==> config.mk <==
export PLATFORM = ihp-sg13g2
export DESIGN_NAME = ts_pkt_extract
export DESIGN_NICKNAME = d
export VERILOG_FILES = /design/src/rtl/ts_pkt_extract.sv
export SDC_FILE = /design/constraint.sdc
export NUM_CORES = 2
export LEC_CHECK = 0
export ABC_CLOCK_PERIOD_IN_PS = 7560
export BUFFER_PORTS_ARGS = -buffer_cell sg13g2_buf_2
export CAP_MARGIN = 20
export CORE_MARGIN = 24
export CORE_UTILIZATION = 30
export CTS_CLUSTER_DIAMETER = 50
export DETAILED_ROUTE_END_ITERATION = 6
export PLACE_DENSITY = 0.48
export SLEW_MARGIN = 20
export SYNTH_ARGS = -nofsm -noshare
export SYNTH_HDL_FRONTEND = slang
export SYNTH_SLANG_ARGS = --single-unit
==> constraint.sdc <==
create_clock -name clk -period 7.56 [get_ports clk]
set_input_delay 0.378 -clock clk [delete_from_list [all_inputs] [get_ports clk]]
set_output_delay 0.378 -clock clk [all_outputs]
set_load 0.05 [all_outputs]
==> src/rtl/ts_pkt_extract.sv <==
// TS packet extractor: strips marker/IP/port headers, validates sync and length,
// buffers good packets in two ping-pong banks and replays them as a byte stream.
module ts_pkt_extract #(
  parameter int         TS_WORDS  = 47,
  parameter logic [7:0] SYNC_BYTE = 8'h47
) (
  input  logic        clk,
  input  logic        rst,
  input  logic [32:0] ts_din,
  input  logic        ts_din_en,
  output logic [7:0]  ts_dout,
  output logic        ts_dout_en,
  output logic        ts_dout_sop,
  output logic [31:0] pkt_ip,
  output logic [15:0] pkt_port,
  output logic [15:0] pkt_ok_cnt,
  output logic [15:0] pkt_drop_cnt
);

  localparam int PKT_BYTES = 4 * TS_WORDS;
  localparam int IW        = $clog2(TS_WORDS);
  localparam int CW        = $clog2(PKT_BYTES);
  localparam int AW        = $clog2(2 * TS_WORDS);
  localparam logic [IW-1:0] LAST_WORD  = IW'(TS_WORDS - 1);
  localparam logic [CW-1:0] LAST_BYTE  = CW'(PKT_BYTES - 1);
  localparam logic [AW-1:0] BANK1_BASE = AW'(TS_WORDS);

  typedef enum logic [2:0] {W_IDLE, W_HDR_IP, W_HDR_PORT, W_PAYLOAD, W_DISCARD} wr_state_t;
  typedef enum logic {R_IDLE, R_READ} rd_state_t;

  wr_state_t      wr_state_r;
  logic [IW-1:0]  wr_idx_r;
  logic           wr_bank_r;
  logic [31:0]    hdr_ip_r;
  logic [15:0]    hdr_port_r;
  logic           drop_pulse_r;

  rd_state_t      rd_state_r;
  logic           rd_bank_r;
  logic [CW-1:0]  rd_cnt_r;
  logic           ok_pulse_r;

  logic [1:0]     full_r;
  logic           older_r;
  logic [31:0]    bank_ip_r   [2];
  logic [15:0]    bank_port_r [2];
  logic [31:0]    mem_r [2*TS_WORDS];

  logic           word_s;
  logic           marker_s;
  logic           fill_done_s;
  logic           rd_last_s;
  logic [1:0]     rd_free_s;
  logic [1:0]     rd_busy_s;
  logic [1:0]     free_s;
  logic [1:0]     avail_s;
  logic           rd_sel_s;
  logic [AW-1:0]  wr_addr_s;
  logic [AW-1:0]  rd_addr_s;
  logic [31:0]    rd_word_s;
  logic [7:0]     rd_byte_s;

  // Input qualification and bank availability seen by both FSMs this cycle.
  always_comb begin
    word_s      = ts_din_en & ~ts_din[32];
    marker_s    = ts_din_en & ts_din[32];
    fill_done_s = (wr_state_r == W_PAYLOAD) && word_s && (wr_idx_r == LAST_WORD);
    rd_last_s   = (rd_state_r == R_READ) && (rd_cnt_r == LAST_BYTE);
    rd_free_s   = 2'b00;
    rd_busy_s   = 2'b00;
    if (rd_last_s) begin
      rd_free_s[rd_bank_r] = 1'b1;
    end else begin
      rd_free_s = 2'b00;
    end
    if (rd_state_r == R_READ) begin
      rd_busy_s[rd_bank_r] = 1'b1;
    end else begin
      rd_busy_s = 2'b00;
    end
    // A bank emptied by the reader this cycle may be claimed by a header right now.
    free_s  = ~full_r | rd_free_s;
    avail_s = full_r & ~rd_busy_s;
    if (avail_s == 2'b11) begin
      rd_sel_s = older_r;
    end else if (avail_s[0]) begin
      rd_sel_s = 1'b0;
    end else begin
      rd_sel_s = 1'b1;
    end
  end

  // Buffer addressing and big-endian byte selection for the reader.
  always_comb begin
    wr_addr_s = wr_bank_r ? (BANK1_BASE + AW'(wr_idx_r)) : AW'(wr_idx_r);
    rd_addr_s = rd_bank_r ? (BANK1_BASE + AW'(rd_cnt_r[CW-1:2])) : AW'(rd_cnt_r[CW-1:2]);
    rd_word_s = mem_r[rd_addr_s];
    case (rd_cnt_r[1:0])
      2'd0:    rd_byte_s = rd_word_s[31:24];
      2'd1:    rd_byte_s = rd_word_s[23:16];
      2'd2:    rd_byte_s = rd_word_s[15:8];
      2'd3:    rd_byte_s = rd_word_s[7:0];
      default: rd_byte_s = 8'h00;
    endcase
  end

  // Payload storage; validity is tracked separately by full_r, so no reset needed.
  always_ff @(posedge clk) begin
    if ((wr_state_r == W_PAYLOAD) && word_s) begin
      mem_r[wr_addr_s] <= ts_din[31:0];
    end
  end

  // Header parsing, sync/length checking and bank claiming.
  always_ff @(posedge clk or posedge rst) begin
    if (rst) begin
      wr_state_r   <= W_IDLE;
      wr_idx_r     <= {IW{1'b0}};
      wr_bank_r    <= 1'b0;
      hdr_ip_r     <= 32'h0000_0000;
      hdr_port_r   <= 16'h0000;
      drop_pulse_r <= 1'b0;
    end else begin
      drop_pulse_r <= 1'b0;
      // Markers resynchronise every state; only DISCARD has already counted its drop.
      if (marker_s && (wr_state_r != W_IDLE)) begin
        wr_state_r   <= W_HDR_IP;
        drop_pulse_r <= (wr_state_r != W_DISCARD);
      end else begin
        case (wr_state_r)
          W_IDLE: begin
            if (marker_s) begin
              wr_state_r <= W_HDR_IP;
            end
          end
          W_HDR_IP: begin
            if (word_s) begin
              hdr_ip_r   <= ts_din[31:0];
              wr_state_r <= W_HDR_PORT;
            end
          end
          W_HDR_PORT: begin
            if (word_s) begin
              hdr_port_r <= ts_din[15:0];
              if (|free_s) begin
                wr_bank_r  <= free_s[0] ? 1'b0 : 1'b1;
                wr_idx_r   <= {IW{1'b0}};
                wr_state_r <= W_PAYLOAD;
              end else begin
                drop_pulse_r <= 1'b1;
                wr_state_r   <= W_DISCARD;
              end
            end
          end
          W_PAYLOAD: begin
            if (word_s) begin
              if ((wr_idx_r == {IW{1'b0}}) && (ts_din[31:24] != SYNC_BYTE)) begin
                drop_pulse_r <= 1'b1;
                wr_state_r   <= W_DISCARD;
              end else if (wr_idx_r == LAST_WORD) begin
                wr_state_r <= W_IDLE;
              end else begin
                wr_idx_r <= wr_idx_r + IW'(1);
              end
            end
          end
          W_DISCARD: wr_state_r <= W_DISCARD;
          default:   wr_state_r <= W_IDLE;
        endcase
      end
    end
  end

  // Bank full flags, per-bank header copies and fill order for the reader.
  always_ff @(posedge clk or posedge rst) begin
    if (rst) begin
      full_r         <= 2'b00;
      older_r        <= 1'b0;
      bank_ip_r[0]   <= 32'h0000_0000;
      bank_ip_r[1]   <= 32'h0000_0000;
      bank_port_r[0] <= 16'h0000;
      bank_port_r[1] <= 16'h0000;
    end else begin
      for (int i = 0; i < 2; i++) begin
        if (fill_done_s && (wr_bank_r == 1'(i))) begin
          full_r[i] <= 1'b1;
        end else if (rd_free_s[i]) begin
          full_r[i] <= 1'b0;
        end else begin
          full_r[i] <= full_r[i];
        end
      end
      if (fill_done_s) begin
        bank_ip_r[wr_bank_r]   <= hdr_ip_r;
        bank_port_r[wr_bank_r] <= hdr_port_r;
        older_r                <= avail_s[~wr_bank_r] ? ~wr_bank_r : wr_bank_r;
      end
    end
  end

  // Byte replay: one byte per cycle, chaining straight into the other bank if it is ready.
  always_ff @(posedge clk or posedge rst) begin
    if (rst) begin
      rd_state_r  <= R_IDLE;
      rd_bank_r   <= 1'b0;
      rd_cnt_r    <= {CW{1'b0}};
      ok_pulse_r  <= 1'b0;
      ts_dout     <= 8'h00;
      ts_dout_en  <= 1'b0;
      ts_dout_sop <= 1'b0;
      pkt_ip      <= 32'h0000_0000;
      pkt_port    <= 16'h0000;
    end else begin
      ok_pulse_r <= 1'b0;
      case (rd_state_r)
        R_IDLE: begin
          ts_dout_en  <= 1'b0;
          ts_dout_sop <= 1'b0;
          if (|avail_s) begin
            rd_state_r <= R_READ;
            rd_bank_r  <= rd_sel_s;
            rd_cnt_r   <= {CW{1'b0}};
          end
        end
        R_READ: begin
          ts_dout     <= rd_byte_s;
          ts_dout_en  <= 1'b1;
          ts_dout_sop <= (rd_cnt_r == {CW{1'b0}});
          pkt_ip      <= bank_ip_r[rd_bank_r];
          pkt_port    <= bank_port_r[rd_bank_r];
          if (rd_last_s) begin
            ok_pulse_r <= 1'b1;
            rd_cnt_r   <= {CW{1'b0}};
            if (avail_s[~rd_bank_r]) begin
              rd_bank_r <= ~rd_bank_r;
            end else begin
              rd_state_r <= R_IDLE;
            end
          end else begin
            rd_cnt_r <= rd_cnt_r + CW'(1);
          end
        end
        default: rd_state_r <= R_IDLE;
      endcase
    end
  end

  // Saturating statistics counters.
  always_ff @(posedge clk or posedge rst) begin
    if (rst) begin
      pkt_ok_cnt   <= 16'h0000;
      pkt_drop_cnt <= 16'h0000;
    end else begin
      if (ok_pulse_r && (pkt_ok_cnt != 16'hFFFF)) begin
        pkt_ok_cnt <= pkt_ok_cnt + 16'h0001;
      end
      if (drop_pulse_r && (pkt_drop_cnt != 16'hFFFF)) begin
        pkt_drop_cnt <= pkt_drop_cnt + 16'h0001;
      end
    end
  end

endmodule

==> metrics <==
# hold bufs at CTS 31; vias per cell 6.43; Die H 1040 um; Final setup viols 0; CTS H-Tree Depth 7; effective utilization at floorplan 30.1%; count of input and output buffers 125; # DRC 0; Tightest Hold Check Type in -> reg; Rows 261; CTS buffer count 800; gr ovfl total 0; Reg area 160000 um2; CTS Buffer Depth 5; Tcrit/Tclk final 69.6%; Reg2Reg Depth 17; Layout area overhead 21.7%; CP startpoint rd_bank_r; setup ws final 2.30 ns; Clock transition at path regs 0.02 ns; dominant synthesized flop cell dfrbpq_1; Final Critical Period 5.26 ns; worst slack, placed 2.55 ns; post-cts repair resize count 0; Max Slew Vio Count 0; Well Taps 0; Post-DP HPWL 696000 um; max-fanout violation count 8; RSZ-0062 raised after global routing no; number of setup buffers added after CTS 0; Metal4 routed wirelength 35300 um; share of cells above drive strength 1 7.33%; GP Congestion 0.523; I/O Pins 126; static leakage 41100 nW; die area 1080000 um2; root buffer cell buf_16; WL per Instance 49.7 um; Detail Route Antenna Nets 0; maxcap violations 0; #FFs+latches synth 3267; pin count of the biggest net entering global routing 17; final setup TNS 0 ns; core region area 977000 um2; chip width 1040 um; wire length on Metal2 431000 um; TritonCTS clock tree done; Core Util, Final 36.7%; Mapped Area 295000 um2; Crit Path Category reg -> reg; clock latency at the later pin of the worst-skew pair 0.60 ns; fmax 0.190 GHz; Critical Path Fanout Max 8; Setup crit end kind register; area of the multi-input gates 116000 um2; Post-Route Skew 0.0228 ns; outcome finished with violations; measured slew at the worst slew-check pin 1.90 ns; Max VDD drop 0.00566 V; drt pass-1 iters 5; CP Capture Point ts_dout[7]; number of antenna violations at the first check in global routing 29; synth unique cells 37; nets 17700; Power Density 139 nW/um2; failing checks max-fanout violations; Avg Inst Size Synth 22.1 um2; Yosys Warn Count 1; terminus of the critical flop-to-flop path ts_dout[7]; Mapped Cells 13300; reg2reg setup slack 2.30 ns; Vias 117000; sequential element share of the synthesized area 54.3%; overall global routing resource usage 10.4%; WP data arrival 5.71 ns; first-pass GRT wire length 1200000 um; Final Hold Vio Count 0; reg2reg start rd_bank_r; Metal3 wire len 431000 um; Rel. slew slack 24.2%; worst path required time 8.01 ns; CP startpoint kind register; vias in the first global route 120000; fill count 59800; CTS Sinks 3267; 1st-iter DRT viols 8256; Post-Route WL 902000 um
## worst max-delay path: stages (launching register included)
cell and delay, ns:
dfrbpq_1 0.30, nor2b_1 0.22, buf_1 0.26, xnor2_1 0.93, buf_2 0.37, buf_2 0.27, buf_1 0.25, buf_1 0.25
buf_1 0.26, buf_1 0.27, mux2_1 0.23, a22oi_1 0.09, nor3_1 0.07, a21oi_1 0.18, o21ai_1 0.09, nor4_1 0.73
buf_1 0.26, a221oi_1 0.09
## area by class of cell
| type | count | area share (%) |
|---|---|---|
| sequential | 3267 | 44.6 |
| multi-input combinational | 8288 | 32.3 |
| clock buffer | 957 | 11.6 |
| tie | 3008 | 6.09 |
| timing repair buffer | 2108 | 4.43 |
| clock inverter | 309 | 0.619 |
| inverter | 212 | 0.322 |
| antenna | 15 | 0.0228 |
## stage by stage
step	hold WS (ns)	power, W	cells	cell area, um2
finish	0.210	0.0499	18200	359000
detailed placement	0.275	0.0250	16900	314000
floorplan	0.191	0.0247	16300	316000
CTS	0.00333	0.0499	18100	358000
global route	0.0453	0.0508	18200	358000
global placement	0.270	0.0250	16900	314000
## registers in the layout (all words and copies together), names as in the netlist
register,count
wr_state_r,3
rd_state_r,1
full_r,2
ts_dout_sop,1
mem_r,3008
bank_port_r,32
pkt_port,16
pkt_ip,32
hdr_port_r,16
rd_bank_r,1
wr_idx_r,6
bank_ip_r,64
older_r,1
wr_bank_r,1
ts_dout_en,1
hdr_ip_r,32
ts_dout,8
pkt_ok_cnt,16
drop_pulse_r,1
rd_cnt_r,8
ok_pulse_r,1
pkt_drop_cnt,16
## where the power goes
group / switching (W) / total [W] / internal [W]
clock network: 0.00735 / 0.0251 / 0.0177
logic: 0.000602 / 0.000863 / 0.000259
registers: 0.000135 / 0.0239 / 0.0238
total: 0.00809 / 0.0499 / 0.0418
## metal layers
layer	global-route usage, %	up-vias	share of wire (%)
Metal1	-	57000	-
Metal3	18.3	3248	48
Metal2	23.2	56400	48
Metal5	0.128	-	0.48
Metal4	0.437	175	3.9
## how the worst min path moves through the flow
stage | start | endpoint | slack [ns] | cells after the start
after CTS | ts_din[17] | mem_r[20][17] | 0.003 | 2
after floorplan | rd_state_r | ts_dout_en | 0.19 | 0
after detailed placement | mem_r[6][27] | mem_r[6][27] | 0.27 | 2
after global placement | mem_r[6][27] | mem_r[6][27] | 0.27 | 2
after global routing | ts_din[31] | mem_r[75][31] | 0.05 | 2
final | ts_din[17] | mem_r[21][17] | 0.21 | 2
## cell usage after synthesis, types with 7 or more instances
cell type  instances  area (um2)
a21oi_1          555        5030
dfrbpq_1        3267      160000
o21ai_1         1015        9210
nand2b_1         154        1400
nor2_1           493        3580
or3_1             21         267
nor4_1            72         784
nand4_1           45         490
and4_1            18         261
buf_2            472        4280
buf_1            521        3780
nor2_2             7        76.2
a22oi_1          343        3720
buf_8            135        3180
nor2b_1           59         535
nand3b_1          15         191
xnor2_1           23         334
nand3_1          209        1900
and3_1            24         305
mux2_1          3503       63600
xor2_1            15         218
mux4_1           247        9410
or4_1             10         145
a21o_1            74         940
inv_1            212        1150
buf_4            426        6180
or2_1             56         508
nor3_1           158        1430
and2_1           195        1770
a221oi_1         362        5250
nand2_1          606        4400
## cells in the final DEF (no fill, tap or decap), types with 59 or more instances in the layout
cell type | synthesis | routed
a21o_1 | 74 | 74
a21oi_1 | 555 | 555
a221oi_1 | 362 | 362
a22oi_1 | 343 | 343
and2_1 | 195 | 195
buf_1 | 521 | 1917
buf_16 | 2 | 868
buf_2 | 472 | 160
buf_8 | 135 | 89
dfrbpq_1 | 3267 | 3267
inv_1 | 212 | 324
inv_2 | 0 | 147
mux2_1 | 3503 | 3503
mux4_1 | 247 | 247
nand2_1 | 606 | 606
nand2b_1 | 154 | 154
nand3_1 | 209 | 209
nor2_1 | 493 | 493
nor2b_1 | 59 | 59
nor3_1 | 158 | 158
nor4_1 | 72 | 72
o21ai_1 | 1015 | 1015
tiehi | 1 | 3008
## logic make-up (layout without fill, tap and decap cells)
logic type,after synthesis,after routing,share of synthesized area [%]
flops,3267,3267,54.3
mux,3750,3750,24.8
compound gates,2350,2350,8.21
xor+xnor,38,38,0.187
simple gates,2150,2150,6.16
other cells,1,3023,0.00246
buf+inv,1768,3586,6.34
No activity file was read; power rests on OpenSTA's default activity.
